`src/rtl/regfile_arbiter_if.sv`:
```
// -----------------------------------------------------------------------------
// regfile_arbiter_if
//
// One requester channel of the register-file arbiter: a valid/ready request
// (op, register index, write data) plus a one-cycle-latency response strobe
// with read data.
//
//   valid       requester -> arbiter  request valid
//   write       requester -> arbiter  1 = write, 0 = read
//   addr        requester -> arbiter  register index
//   wdata       requester -> arbiter  write data
//   ready       arbiter -> requester  request accepted this cycle
//   resp_valid  arbiter -> requester  response strobe (one cycle per grant)
//   resp_rdata  arbiter -> requester  read data (0 for writes, held between strobes)
// -----------------------------------------------------------------------------
interface regfile_arbiter_if #(
  parameter int ADDR_W = 4,
  parameter int DATA_W = 24
);
  logic              valid;
  logic              write;
  logic [ADDR_W-1:0] addr;
  logic [DATA_W-1:0] wdata;
  logic              ready;
  logic              resp_valid;
  logic [DATA_W-1:0] resp_rdata;

  modport master (
    output valid, write, addr, wdata,
    input  ready, resp_valid, resp_rdata
  );

  modport slave (
    input  valid, write, addr, wdata,
    output ready, resp_valid, resp_rdata
  );
endinterface

```
`src/rtl/regfile_arbiter.sv`:
```
// -----------------------------------------------------------------------------
// regfile_arbiter
//
// Shares a single-port register file between two requesters (R0 = operand
// read, R1 = writeback/debug) with round-robin arbitration, and provides a
// clear sequencer that sweeps every entry to zero on command.
//
//   clk, rst_n   clock, asynchronous active-low reset
//   req0, req1   requester channels (regfile_arbiter_if.slave)
//   clr_req      start a clear sweep (level, sampled while arbitrating)
//   clr_busy     clear sweep in progress
//   clr_done     one-cycle pulse in the first arbitration cycle after a sweep
//   rf_addr      register file address (requester index zero-extended)
//   rf_wdata     register file write data
//   rf_wr        register file write enable
//   rf_rdata     register file combinational read data
// -----------------------------------------------------------------------------
module regfile_arbiter #(
  parameter int DATA_W    = 24,
  parameter int NUM_REGS  = 16,
  parameter int ADDR_W    = 4,
  parameter int RF_ADDR_W = 16
) (
  input  logic                 clk,
  input  logic                 rst_n,
  regfile_arbiter_if.slave     req0,
  regfile_arbiter_if.slave     req1,
  input  logic                 clr_req,
  output logic                 clr_busy,
  output logic                 clr_done,
  output logic [RF_ADDR_W-1:0] rf_addr,
  output logic [DATA_W-1:0]    rf_wdata,
  output logic                 rf_wr,
  input  logic [DATA_W-1:0]    rf_rdata
);

  localparam int CNT_W = (NUM_REGS > 1) ? $clog2(NUM_REGS) : 1;
  localparam logic [CNT_W-1:0] LAST_IDX = CNT_W'(NUM_REGS - 1);

  typedef enum logic {
    ST_ARB,
    ST_CLEAR
  } state_e;

  state_e             state_q, state_d;
  logic               rr_ptr_q, rr_ptr_d;     // 0: R0 wins a tie, 1: R1 wins a tie
  logic [CNT_W-1:0]   clr_cnt_q, clr_cnt_d;
  logic               resp0_valid_q, resp0_valid_d;
  logic               resp1_valid_q, resp1_valid_d;
  logic [DATA_W-1:0]  resp0_rdata_q, resp0_rdata_d;
  logic [DATA_W-1:0]  resp1_rdata_q, resp1_rdata_d;
  logic               clr_done_q, clr_done_d;

  logic               grant0, grant1;
  logic               ready0, ready1;

  // NOTE: every signal written here gets its default first, so no path can
  // leave one unassigned and infer a latch.
  always_comb begin
    state_d       = state_q;
    rr_ptr_d      = rr_ptr_q;
    clr_cnt_d     = clr_cnt_q;
    resp0_valid_d = 1'b0;
    resp1_valid_d = 1'b0;
    resp0_rdata_d = resp0_rdata_q;
    resp1_rdata_d = resp1_rdata_q;
    clr_done_d    = 1'b0;
    grant0        = 1'b0;
    grant1        = 1'b0;
    ready0        = 1'b0;
    ready1        = 1'b0;
    rf_addr       = '0;
    rf_wdata      = '0;
    rf_wr         = 1'b0;

    // Combinational outputs stay quiet while reset is asserted.
    if (rst_n) begin
      unique case (state_q)
        ST_ARB: begin
          if (clr_req) begin
            // Sweep request takes the cycle: nobody is granted.
            state_d   = ST_CLEAR;
            clr_cnt_d = '0;
          end else begin
            grant0 = req0.valid && (!req1.valid || !rr_ptr_q);
            grant1 = req1.valid && !grant0;

            if (grant0) begin
              ready0        = 1'b1;
              rf_addr       = RF_ADDR_W'(req0.addr);
              rf_wdata      = req0.wdata;
              rf_wr         = req0.write;
              rr_ptr_d      = 1'b1;
              resp0_valid_d = 1'b1;
              resp0_rdata_d = req0.write ? '0 : rf_rdata;
            end else if (grant1) begin
              ready1        = 1'b1;
              rf_addr       = RF_ADDR_W'(req1.addr);
              rf_wdata      = req1.wdata;
              rf_wr         = req1.write;
              rr_ptr_d      = 1'b0;
              resp1_valid_d = 1'b1;
              resp1_rdata_d = req1.write ? '0 : rf_rdata;
            end
          end
        end

        ST_CLEAR: begin
          // clr_req is deliberately ignored here; the sweep always completes.
          rf_wr    = 1'b1;
          rf_addr  = RF_ADDR_W'(clr_cnt_q);
          rf_wdata = '0;
          if (clr_cnt_q == LAST_IDX) begin
            state_d    = ST_ARB;
            clr_cnt_d  = '0;
            clr_done_d = 1'b1;
          end else begin
            clr_cnt_d = clr_cnt_q + 1'b1;
          end
        end

        default: state_d = ST_ARB;
      endcase
    end
  end

  // NOTE: state flops use non-blocking assignments so every flop samples the
  // pre-edge value of every other flop, independent of statement order.
  always_ff @(posedge clk or negedge rst_n) begin
    if (!rst_n) begin
      state_q       <= ST_ARB;
      rr_ptr_q      <= 1'b0;
      clr_cnt_q     <= '0;
      resp0_valid_q <= 1'b0;
      resp1_valid_q <= 1'b0;
      resp0_rdata_q <= '0;
      resp1_rdata_q <= '0;
      clr_done_q    <= 1'b0;
    end else begin
      state_q       <= state_d;
      rr_ptr_q      <= rr_ptr_d;
      clr_cnt_q     <= clr_cnt_d;
      resp0_valid_q <= resp0_valid_d;
      resp1_valid_q <= resp1_valid_d;
      resp0_rdata_q <= resp0_rdata_d;
      resp1_rdata_q <= resp1_rdata_d;
      clr_done_q    <= clr_done_d;
    end
  end

  assign clr_busy        = (state_q == ST_CLEAR);
  assign clr_done        = clr_done_q;

  assign req0.ready      = ready0;
  assign req0.resp_valid = resp0_valid_q;
  assign req0.resp_rdata = resp0_rdata_q;
  assign req1.ready      = ready1;
  assign req1.resp_valid = resp1_valid_q;
  assign req1.resp_rdata = resp1_rdata_q;

endmodule

```
`src/flat_wrapper.sv`:
```
// flat-port wrapper written by rule: the top's interface ports become plain ports
module regfile_arbiter_flat 
#(
  parameter int DATA_W    = 24,
  parameter int NUM_REGS  = 16,
  parameter int ADDR_W    = 4,
  parameter int RF_ADDR_W = 16
)
  (clk, rst_n, clr_req, clr_busy, clr_done, rf_addr, rf_wdata, rf_wr, rf_rdata, req0_valid, req0_write, req0_addr, req0_wdata, req0_ready, req0_resp_valid, req0_resp_rdata, req1_valid, req1_write, req1_addr, req1_wdata, req1_ready, req1_resp_valid, req1_resp_rdata);
  regfile_arbiter_if #(.ADDR_W(ADDR_W), .DATA_W(DATA_W)) req0_i ();
  regfile_arbiter_if #(.ADDR_W(ADDR_W), .DATA_W(DATA_W)) req1_i ();
  input  logic clk;
  input  logic rst_n;
  input  logic clr_req;
  output logic clr_busy;
  output logic clr_done;
  output logic [RF_ADDR_W-1:0] rf_addr;
  output logic [DATA_W-1:0] rf_wdata;
  output logic rf_wr;
  input  logic [DATA_W-1:0] rf_rdata;
  input wire logic [$bits(req0_i.valid)-1:0] req0_valid;
  input wire logic [$bits(req0_i.write)-1:0] req0_write;
  input wire logic [$bits(req0_i.addr)-1:0] req0_addr;
  input wire logic [$bits(req0_i.wdata)-1:0] req0_wdata;
  output wire logic [$bits(req0_i.ready)-1:0] req0_ready;
  output wire logic [$bits(req0_i.resp_valid)-1:0] req0_resp_valid;
  output wire logic [$bits(req0_i.resp_rdata)-1:0] req0_resp_rdata;
  input wire logic [$bits(req1_i.valid)-1:0] req1_valid;
  input wire logic [$bits(req1_i.write)-1:0] req1_write;
  input wire logic [$bits(req1_i.addr)-1:0] req1_addr;
  input wire logic [$bits(req1_i.wdata)-1:0] req1_wdata;
  output wire logic [$bits(req1_i.ready)-1:0] req1_ready;
  output wire logic [$bits(req1_i.resp_valid)-1:0] req1_resp_valid;
  output wire logic [$bits(req1_i.resp_rdata)-1:0] req1_resp_rdata;
  assign req0_i.valid = req0_valid;
  assign req0_i.write = req0_write;
  assign req0_i.addr = req0_addr;
  assign req0_i.wdata = req0_wdata;
  assign req0_ready = req0_i.ready;
  assign req0_resp_valid = req0_i.resp_valid;
  assign req0_resp_rdata = req0_i.resp_rdata;
  assign req1_i.valid = req1_valid;
  assign req1_i.write = req1_write;
  assign req1_i.addr = req1_addr;
  assign req1_i.wdata = req1_wdata;
  assign req1_ready = req1_i.ready;
  assign req1_resp_valid = req1_i.resp_valid;
  assign req1_resp_rdata = req1_i.resp_rdata;
  regfile_arbiter #(.DATA_W(DATA_W), .NUM_REGS(NUM_REGS), .ADDR_W(ADDR_W), .RF_ADDR_W(RF_ADDR_W)) u_core (.clk(clk), .rst_n(rst_n), .req0(req0_i), .req1(req1_i), .clr_req(clr_req), .clr_busy(clr_busy), .clr_done(clr_done), .rf_addr(rf_addr), .rf_wdata(rf_wdata), .rf_wr(rf_wr), .rf_rdata(rf_rdata));
endmodule
```
`config.mk`:
```
export PLATFORM = asap7
export DESIGN_NAME = regfile_arbiter_flat
export DESIGN_NICKNAME = d
export VERILOG_FILES = /design/src/rtl/regfile_arbiter_if.sv /design/src/rtl/regfile_arbiter.sv /design/src/flat_wrapper.sv
export SDC_FILE = /design/constraint.sdc
export NUM_CORES = 1
export LEC_CHECK = 0
export ABC_AREA = 0
export BUFFER_PORTS_ARGS = -buffer_cell BUFx2_ASAP7_75t_R
export CORE_UTILIZATION = 30
export CORNER = BC
export CTS_CLUSTER_SIZE = 30
export DETAILED_ROUTE_END_ITERATION = 12
export SLEW_MARGIN = 20
export SYNTH_ARGS = -nofsm -noshare
export SYNTH_HDL_FRONTEND = slang
export SYNTH_SLANG_ARGS = --single-unit
```
`constraint.sdc`:
```
# times in ps, capacitances in fF
create_clock -name clk -period 150 [get_ports clk]
set_input_delay 7.5 -clock clk [delete_from_list [all_inputs] [get_ports clk]]
set_output_delay 7.5 -clock clk [all_outputs]
set_load 2 [all_outputs]
```
==> results of run 1 <==
-- logic make-up (layout without fill, tap and decap cells) --
| group | Yosys count | in the layout |
|---|---|---|
| other cells | 2 | 69 |
| buf+inv | 101 | 359 |
| compound gates | 64 | 64 |
| simple gates | 112 | 112 |
| flops | 57 | 57 |
-- metrics by stage --
| stage | util (%) | cell area (um^2) |
|---|---|---|
| 4_1_cts | 47.44 | 70.35 |
| 2_1_floorplan | - | 48.38 |
| 5_1_grt | 49.72 | 73.73 |
| 6_report | 49.72 | 73.73 |
| 3_3_place_gp | 42.44 | 62.93 |
| 3_5_place_dp | 42.44 | 62.93 |
-- registers in the layout, indices dropped and copies added, names as in the netlist --
| signal | flops |
|---|---|
| u_core.clr_busy | 1 |
| u_core.clr_cnt_q | 4 |
| u_core.clr_done | 1 |
| u_core.req0.resp_rdata | 24 |
| u_core.req0.resp_valid | 1 |
| u_core.req1.resp_rdata | 24 |
| u_core.req1.resp_valid | 1 |
| u_core.rr_ptr_q | 1 |
-- layer usage --
metal  part of all wire, %  up-vias  wire length [um]
M1                       -     1695                 -
M2                      36     2370               524
M3                      45      393               656
M4                      15       70               212
M5                     3.4        0                49
M6                       0        0                 0
M7                       0        -                 0
-- area by class of cell --
cell class | count | area share [%]
inverters | 63 | 3.797
tie cells | 69 | 4.093
multi-input cells | 176 | 23.81
clock buffers | 14 | 2.017
repair buffers | 282 | 33.42
well taps | 90 | 3.559
flip-flops and latches | 57 | 29.31
-- power by group --
group | leakage [nW] | internal [mW] | switching (mW) | total (mW)
sequential | 6.39 | 0.930 | 0.160 | 1.09
clock | 1.12 | 0.227 | 0.194 | 0.421
combinational | 35.8 | 0.848 | 0.713 | 1.56
total | 43.3 | 2.01 | 1.07 | 3.07
-- placed cells by master (no fill, tap or decap) --
master and instances:
OR4x1 2, OAI21x1 3, AND5x2 1, BUFx4f 1, DFFASRHQNx1 57, INVx2 1, AND5x1 1, AO32x1 24
INVx1 61, TIELOx1 12, AND3x4 1, BUFx6f 23, BUFx2 195, TIEHIx1 57, NOR2x1 23, BUFx8 2
NOR2x2 2, OR3x1 4, BUFx3 58, AO21x1 29, NAND2x1 2, AND4x1 25, BUFx12f 8, AND2x2 2
OR2x2 24, OAI22x1 1, INVx3 1, NAND2x2 1, AO222x2 4, BUFx4 9, AND3x1 24, OA21x2 3
-- what timing repair did --
action,in CTS,in global routing
setup buffers,7,18
cloned,3,6
resized for setup,50,30
setup endpoints to repair,82,81
endpoints found under the hold margin,110,0
hold buffers,54,0
pin swaps,3,30
-- critical path, delay by kind of cell, from the launching register on --
| kind | cells | cell delay (ps) |
|---|---|---|
| AOI/OAI and AO/OA | 2 | 55 |
| and+or+nand+nor | 1 | 13 |
| DFF | 1 | 45 |
| buffers and inverters | 3 | 41 |
-- how the worst max path moves through the flow --
| stage | start | to | slack [ps] | depth (start not counted) |
|---|---|---|---|---|
| CTS | u_core.rr_ptr_q$_DFFE_PN0P_ | rf_addr[1] | -60 | 6 |
| global placement | u_core.rr_ptr_q$_DFFE_PN0P_ | u_core.req0.resp_rdata[11]$_DFFE_PN0P_ | -16 | 5 |
| global route | u_core.rr_ptr_q$_DFFE_PN0P_ | rf_addr[3] | -64 | 6 |
| detailed placement | u_core.rr_ptr_q$_DFFE_PN0P_ | u_core.req0.resp_rdata[21]$_DFFE_PN0P_ | -18 | 5 |
| finish | u_core.rr_ptr_q$_DFFE_PN0P_ | rf_addr[1] | -59 | 6 |
| floorplan | u_core.rr_ptr_q$_DFFE_PN0P_ | u_core.req1.resp_rdata[0]$_DFFE_PN0P_ | -10 | 5 |
==> run_results.csv, run 1 <==
group,metric,value,unit
floorplan,io_pins,182,
setup_path,crit_chain,"BUFx3, OA21x2, NAND2x2, INVx3, AO222x2, BUFx3",
final_layout,layout-drive-gt1-share,50.83,%
sta,fin_crit,208.9,ps
synth,syn_inst,336,
floorplan,rows,45,
sta,worst_slack,-58.89,ps
synth,synth-seq-cells,57,
clock_network,clk-insertion-delay-late,45,ps
power_and_ir_drop,peakVddDrop,8.535,mV
sta,min_period_over_period,139.3,%
clock_network,clockRootBuffer,"BUFx4",
floorplan,core-area,148.3,um^2
clock_network,cts_tree,"done",
global_route,grt_use_m2,17.26,%
setup_path,endpoint_kind,"output pin",
setup_path,worst-r2r-setup-slack,-44,ps
setup_path,r2r_start,"u_core.rr_ptr_q$_DFFE_PN0P_",
final_layout,antenna_cells,0,
route,wirelength,1.442,mm
synth,synthAdderAreaFrac,0,%
sta,slew_viol_final,0,
route,drc,0,
synth,synth_area,45.23,um^2
sta,tightest_slew,87.58,ps
clock_network,clockBufferDepth,2,
final_layout,syn_to_final_growth,63.02,%
route,drtPass1Iterations,4,
status,violations,"setup timing",
setup_path,crit_arrival,201,ps
final_layout,register_area,21.61,um^2
floorplan,die_area,203.9,um^2
sta,setup_viol,81,
setup_path,required,143,ps
floorplan,start_util,30.50,%
placed_design,port_buffers,169,
synth,syn_area_per_cell,0.1346,um^2
final_layout,nNetsFinal,745,
clock_network,cts_sinks,57,
global_route,groute.layer.m4.usage,5.258,%
min_path,min_path_cells,4,
power_and_ir_drop,p_per_area,41680,nW/um^2
sta,setup_tns,-3293,ps
synth,yosysUniqueCellTypes,27,
global_route,grt_start_max_net_pins,38,
global_route,m3_usage,15.34,%
status,outcome,"complete, but fails checks",
synth,synth_seq_area_share,47.78,%
placed_design,post-place-ws,-18.45,ps
final_layout,n_fill_cell,768,
setup_path,cp-start-kind,"register",
synth,yosysMostFrequentCell,"INVx1",
power_and_ir_drop,totalPowerFinal,3.073,mW
clock_network,cts_max_level,3,
setup_path,crit_type,"reg -> out",
setup_path,reg2reg_depth,7,
sta,relSlewSlack,72.63,%
synth,synth_compound_area_share,15.12,%
final_layout,fin_cells,751,
clock_network,clk_pin_slew,14,ps
floorplan,die_y,14.28,um
synth,synthTopCellsByArea,"DFFASRHQNx1, AO32x1, INVx1",
global_route,grt_use_total,8.175,%
setup_path,cp_slowest_cell,"DFFASRHQNx1",
global_route,grt_pass1_wl,2.154,mm
sta,hold_viol_final,0,
global_route,overflow,0,
route,vias,4528,
setup_path,crit_path_max_incr_delay,45,ps
global_route,top_usage_layer,"M2",
synth,synth_comb_area_leader,"simple AND/OR/NAND/NOR gates",
sta,fin_worst_skew,2.605,ps
setup_path,critPathMaxFanout,6,
synth,yosysWarnings,1,
route,vias_per_cell,6.029,
synth,yosysTopAreaCell,"DFFASRHQNx1",
setup_path,regToRegEndpoint,"u_core.req1.resp_rdata[15]$_DFFE_PN0P_",
route,ant_nets,0,
placed_design,gp_congestion,0.5985,
flow_run,cap_violations,0,
synth,async_flop_share,100.0,%
floorplan,fp.dieW,14.28,um
synth,synth_ff_type,"DFFASRHQNx1",
sta,rsz0062_at_grt,"yes",
global_route,grt_pass1_vias,4290,
synth,synthXorXnorAreaFrac,0,%
clock_network,cts_buffers,9,
synth,yosys-top-cells-count,"INVx1, DFFASRHQNx1, AO21x1",
final_layout,multi_input_area,17.55,um^2
route,wl_per_cell,1.920,um
placed_design,place_inst,652,
route,drtIter0Drc,120,
synth,synth-simple-area-share,23.44,%
synth,netlist.area_leader.share,47.78,%
min_path,hold_path_startpoint,"clr_req",
power_and_ir_drop,leakage,43.29,nW
min_path,hold_path.class,"in -> reg",
sta,max_freq,4.787,GHz
setup_path,cp_common_cell,"BUFx3",
placed_design,hpwl,1.006,mm
sta,hold_slack,1.174,ps
min_path,min_to,"u_core.clr_cnt_q[2]$_DFFE_PN0P_",
Note: power is estimated with default switching activity, not from simulation.
==> run 2, diff against run 1 <==
ABC_AREA = 1   (was 0)
ABC_CLOCK_PERIOD_IN_PS = 150   (was unset)
==> run 2 against run 1 <==
Compared with the run above: the run still ends with setup timing unresolved; power down 32%; sequential share of layout area decreased by 3.1 points; final cell count grew 13%; critical path type unchanged; sequential cell count unchanged; clock-buffer cell count unchanged; combinational power fell by 38%.
==> run_results.csv, run 2 <==
group,metric,value,unit
sta,tightest_slew,102.5,ps
global_route,groute.layer.m4.usage,3.016,%
sta,setup_viol,86,
sta,fin_crit,207.0,ps
setup_path,path_buf_inv,2,
global_route,grt_use_m2,15.41,%
clock_network,clk-insertion-delay-late,45,ps
synth,synthTopCellsByArea,"DFFASRHQNx1, OAI21x1, NAND2x1",
route,wirelength,1.514,mm
synth,yosysWarnings,1,
power_and_ir_drop,p_clk_share,21.0,%
setup_path,required,143,ps
floorplan,io_pins,182,
clock_network,clk_pin_slew,15,ps
setup_path,crit_type,"reg -> out",
synth,syn_inst,428,
placed_design,postPlaceCellArea,72.68,um^2
setup_path,critPathMaxFanout,14,
sta,min_period_over_period,138.0,%
setup_path,crit_path_max_incr_delay,52,ps
final_layout,antenna_cells,0,
final_layout,fin_cells,845,
min_path,hold_path.class,"in -> async",
flow_run,cap_violations,0,
route,drc,0,
setup_path,endpoint_kind,"output pin",
synth,netlist.area_leader.share,39.87,%
setup_path,regToRegEndpoint,"u_core.req1.resp_rdata[17]$_DFFE_PN0P_",
placed_design,gp_congestion,0.5485,
global_route,grt_start_max_net_pins,39,
setup_path,r2r_start,"u_core.clr_busy$_DFFE_PN0P_",
route,vias,4811,
power_and_ir_drop,seq_power_share,32.8,%
power_and_ir_drop,intPower,1.268,mW
sta,slew_viol_final,0,
route,drtPass1Iterations,3,
final_layout,final_cell_mix,"BUFx2, OAI21x1, INVx1",
power_and_ir_drop,p_per_area,25230,nW/um^2
placed_design,port_buffers,169,
synth,yosysMostFrequentCell,"OAI21x1",
setup_path,cp-start-kind,"register",
floorplan,rows,49,
floorplan,core-area,177.2,um^2
power_and_ir_drop,comb_power_share,46.2,%
clock_network,cts_sinks,57,
setup_path,worst-r2r-setup-slack,-23,ps
setup_path,crit_chain,"NAND3x2, NOR2x2, BUFx6f, NAND2x1, OAI21x1, BUFx2",
sta,max_freq,4.830,GHz
setup_path,cpLargestDelayFamily,"flip-flops",
synth,yosysTopAreaCell,"DFFASRHQNx1",
placed_design,hpwl,1.164,mm
synth,syn_area_per_cell,0.1266,um^2
final_layout,layout-drive-gt1-share,41.10,%
final_layout,fin_area,82.41,um^2
sta,setup_tns,-2550,ps
final_layout,nNetsFinal,829,
global_route,overflow,0,
clock_network,clockBufferDepth,2,
status,outcome,"complete, but fails checks",
global_route,m3_usage,15.70,%
status,violations,"setup timing",
synth,synth_area,54.19,um^2
synth,synth-seq-cells,57,
route,ant_nets,0,
sta,worst_slack,-57.02,ps
final_layout,syn_to_final_growth,52.06,%
route,vias_per_cell,5.693,
clock_network,cts_buffers,9,
power_and_ir_drop,power.switching,0.8113,mW
floorplan,fp.dieW,15.44,um
route,wl_per_cell,1.792,um
clock_network,clockRootBuffer,"BUFx4",
placed_design,place_inst,758,
synth,async_flop_share,100.0,%
synth,yosysUniqueCellTypes,22,
clock_network,cts_max_level,3,
sta,fin_worst_skew,2.631,ps
sta,hold_viol_final,0,
floorplan,die_area,238.4,um^2
synth,yosys-top-cells-count,"OAI21x1, INVx1, NAND2x1",
final_layout,layout_commonest_cell,"BUFx2",
setup_path,reg2reg_depth,7,
setup_path,crit_arrival,200,ps
synth,synth_seq_area_share,39.87,%
clock_network,cts_tree,"done",
synth,synth_ff_type,"DFFASRHQNx1",
power_and_ir_drop,totalPowerFinal,2.079,mW
floorplan,die_y,15.44,um
sta,relSlewSlack,67.98,%
setup_path,cp_slowest_cell,"DFFASRHQNx1",
global_route,grt_pass1_vias,4792,
power_and_ir_drop,swShare,39.02,%
global_route,top_usage_layer,"M3",
floorplan,start_util,30.59,%
power_and_ir_drop,peakVddDrop,7.183,mV
power_and_ir_drop,leakage,46.43,nW
global_route,grt_use_total,7.797,%
sta,rsz0062_at_grt,"yes",
placed_design,post-place-ws,-14.58,ps
route,drtIter0Drc,48,
global_route,grt_pass1_wl,2.385,mm
-- run 2: worst max path at each step --
stage,startpoint,end,slack (ps),cells after the start
4_1_cts,u_core.clr_busy$_DFFE_PN0P_,rf_wdata[17],-59,6
6_report,u_core.clr_busy$_DFFE_PN0P_,rf_wdata[16],-57,6
3_3_place_gp,u_core.clr_busy$_DFFE_PN0P_,u_core.clr_cnt_q[1]$_DFFE_PN0P_,-11,6
3_5_place_dp,u_core.clr_busy$_DFFE_PN0P_,rf_wdata[17],-15,6
5_1_grt,u_core.clr_busy$_DFFE_PN0P_,rf_wdata[17],-67,6
2_1_floorplan,u_core.rr_ptr_q$_DFFE_PN0P_,rf_wdata[10],-20,7
-- run 2: metrics by stage --
step                      hold slack, ps  utilization, %
after global routing             0.05719           46.51
after detailed placement           26.58           41.02
after CTS                         0.2923           45.17
after floorplan                   -9.404               -
after global placement             26.54           41.02
final                              1.098           46.51
-- run 2: kinds of logic (layout without fill, tap and decap cells) --
group                  Yosys count  count (layout)  share of synthesized area (%)
flip-flops                      57              57                          39.87
buffers and inverters          130             382                          13.21
other                            2              69                         0.1614
XOR/XNOR                         1               1                         0.2959
AND/OR/NAND/NOR                100             100                          16.87
AO/OA/AOI/OAI                  138             138                          29.59
-- run 2: cell type report --
class,count,area [um^2]
Clock buffer,14,1.443
Clock inverter,2,0.1458
Fill cell,957,94.77
Inverter,91,4.141
Multi-Input combinational cell,239,25.50
Sequential cell,57,21.61
Tap cell,98,2.858
Tie cell,69,3.018
Timing Repair Buffer,275,23.69
-- run 2: routing by layer --
metal / wire length, um / vias up
M1: - / 1860
M2: 499 / 2486
M3: 735 / 331
M4: 149 / 134
M5: 131 / 0
M6: 0 / 0
M7: 0 / -
-- run 2: what timing repair did --
item | in CTS | in global routing
resized for setup | 41 | 34
hold endpoints to repair | 94 | 2
pin swaps | 6 | 6
hold buffers | 51 | 1
gates cloned | 2 | 5
setup endpoints to repair | 84 | 85
setup buffers | 8 | 5
-- run 2: power by group through the flow --
stage                     registers, mW  logic, mW  clock network [mW]
after floorplan                   0.691      0.592                   0
after CTS                         0.683      0.941               0.444
final                             0.683      0.960               0.436
after global routing              0.688       1.01               0.463
after detailed placement          0.695      0.879                   0
after global placement            0.694      0.873                   0
-- run 2: worst min-delay path, stage by stage --
cell and delay (ps):
BUFx2 16, BUFx2 17, BUFx3 27
==> run 3, diff against run 2 <==
PLACE_DENSITY = 0.64   (was unset)
==> run 3 against run 2 <==
Compared with the run above: the flow still finishes with violations (setup timing); first-iteration DRC count is 52% higher; clock power is essentially flat; combinational power is 0.7% lower; clock-buffer cell count fell by 1; largest power group unchanged.
==> run_results.csv, run 3 (same netlist as run 2, synthesis figures left out) <==
group,metric,value,unit
status,outcome,"complete, but fails checks",
status,violations,"setup timing",
floorplan,die_area,238.4,um^2
global_route,overflow,0,
flow_run,cap_violations,0,
route,wl_per_cell,1.800,um
clock_network,clk-insertion-delay-late,45,ps
global_route,grt_pass1_vias,5025,
sta,max_freq,4.800,GHz
clock_network,cts_tree,"done",
floorplan,start_util,30.59,%
power_and_ir_drop,totalPowerFinal,2.071,mW
route,drtIter0Drc,73,
sta,worst_slack,-58.32,ps
power_and_ir_drop,p_per_area,25460,nW/um^2
setup_path,crit_arrival,201,ps
sta,hold_slack,2.248,ps
floorplan,fp.dieW,15.44,um
power_and_ir_drop,peakVddDrop,5.854,mV
final_layout,syn_to_final_growth,50.07,%
floorplan,core-area,177.2,um^2
clock_network,cts_sinks,57,
sta,setup_viol,83,
sta,relSlewSlack,72.38,%
setup_path,critPathMaxFanout,5,
placed_design,hpwl,1.164,mm
global_route,grt_start_max_net_pins,32,
final_layout,layout_commonest_cell,"BUFx2",
global_route,grt_use_total,7.839,%
power_and_ir_drop,leakage,44.73,nW
setup_path,reg2reg_depth,6,
min_path,hold_path.class,"in -> async",
final_layout,final_cell_mix,"BUFx2, OAI21x1, INVx1",
placed_design,post-place-ws,-18.42,ps
route,ant_nets,0,
route,m4_length,135,um
clock_network,cts_buffers,9,
placed_design,port_buffers,169,
sta,rsz0062_at_grt,"yes",
clock_network,clockBufferDepth,2,
sta,slew_viol_final,0,
sta,tightest_slew,88.37,ps
floorplan,die_y,15.44,um
setup_path,cp-start-kind,"register",
placed_design,gp_congestion,0.5642,
final_layout,nNetsFinal,820,
global_route,grt_pass1_wl,2.417,mm
sta,fin_crit,208.3,ps
route,wl_m2,482,um
route,vias,4838,
route,routed-wl-m3,742,um
sta,min_period_over_period,138.9,%
setup_path,required,143,ps
final_layout,antenna_cells,0,
clock_network,cts_max_level,3,
route,vias_per_cell,5.808,
clock_network,clk_pin_slew,14,ps
route,wirelength,1.499,mm
route,maxUsedRoutingLayer,"M5",
clock_network,clockRootBuffer,"BUFx4",
floorplan,rows,49,
route,drc,0,
sta,hold_viol_final,0,
final_layout,layout-drive-gt1-share,41.22,%
sta,fin_worst_skew,2.062,ps
setup_path,endpoint_kind,"output pin",
floorplan,io_pins,182,
route,drtPass1Iterations,2,
setup_path,crit_type,"reg -> out",
==> run 3: cell types whose count changed in the layout (fill, tap and decap cells not counted), moves of 2 or more <==
cell     change
BUFx6f       -3
BUFx12f      -4
BUFx4f       +2
NAND2x1      -8
BUFx2       -11
NAND2x2      +8
BUFx3        +5
INVx3        -2
==> run 3: repair_timing <==
item,in CTS,in global routing
hold endpoints to repair,75,0
pin swaps,12,16
setup endpoints to repair,85,85
gates cloned,1,3
resized for setup,53,25
setup buffers,9,2
hold buffers,50,0
==> run 3: power breakdown <==
part,switching [mW],total (mW),internal [mW]
clock network,0.200,0.434,0.234
logic,0.551,0.953,0.402
registers,0.0537,0.684,0.630
total,0.805,2.07,1.27
==> run 3: per-layer routing <==
metal	GRT usage (%)	up-vias
M2	14.99	2548
M3	16.14	307
M5	4.371	0
M4	2.820	145
M6	0	0
M1	-	1838
M7	0	-
==> run 3: layout make-up <==
cell class / count / area [um^2]
Fill cell: 931 / 95.85
Multi-Input combinational cell: 239 / 26.03
Timing Repair Buffer: 266 / 22.22
Sequential cell: 57 / 21.61
Inverter: 91 / 4.126
Tie cell: 69 / 3.018
Tap cell: 98 / 2.858
Clock buffer: 13 / 1.473
==> run 3: through the flow <==
step / TNS [ps] / instances / util [%] / instance area, um^2
after floorplan: -967.1 / 495 / - / 57.66
final: -2571 / 833 / 45.90 / 81.33
after detailed placement: -898.4 / 757 / 40.97 / 72.59
after global routing: -2985 / 833 / 45.90 / 81.33
after CTS: -2363 / 829 / 45.13 / 79.96
after global placement: -770.9 / 757 / 40.97 / 72.59
==> run 3: worst paths after layout <==
path	start	to	slack, ps
max reg2reg	u_core.clr_busy$_DFFE_PN0P_	u_core.req1.resp_rdata[9]$_DFFE_PN0P_	-23
min reg2reg	u_core.req1.resp_rdata[1]$_DFFE_PN0P_	u_core.req1.resp_rdata[1]$_DFFE_PN0P_	45
max	u_core.clr_busy$_DFFE_PN0P_	rf_wdata[22]	-58
max in group asynchronous	rst_n	u_core.req0.resp_rdata[6]$_DFFE_PN0P_	120
min in group clk	rf_rdata[4]	u_core.req1.resp_rdata[4]$_DFFE_PN0P_	3
min	rst_n	u_core.req0.resp_rdata[22]$_DFFE_PN0P_	2
==> run 3: critical path, cell delays in order, from the launching register on <==
cell and delay, ps:
DFFASRHQNx1 52, NAND3x2 23, NOR2x2 19, BUFx3 23, NAND2x1 11, OAI21x1 8, BUFx2 16
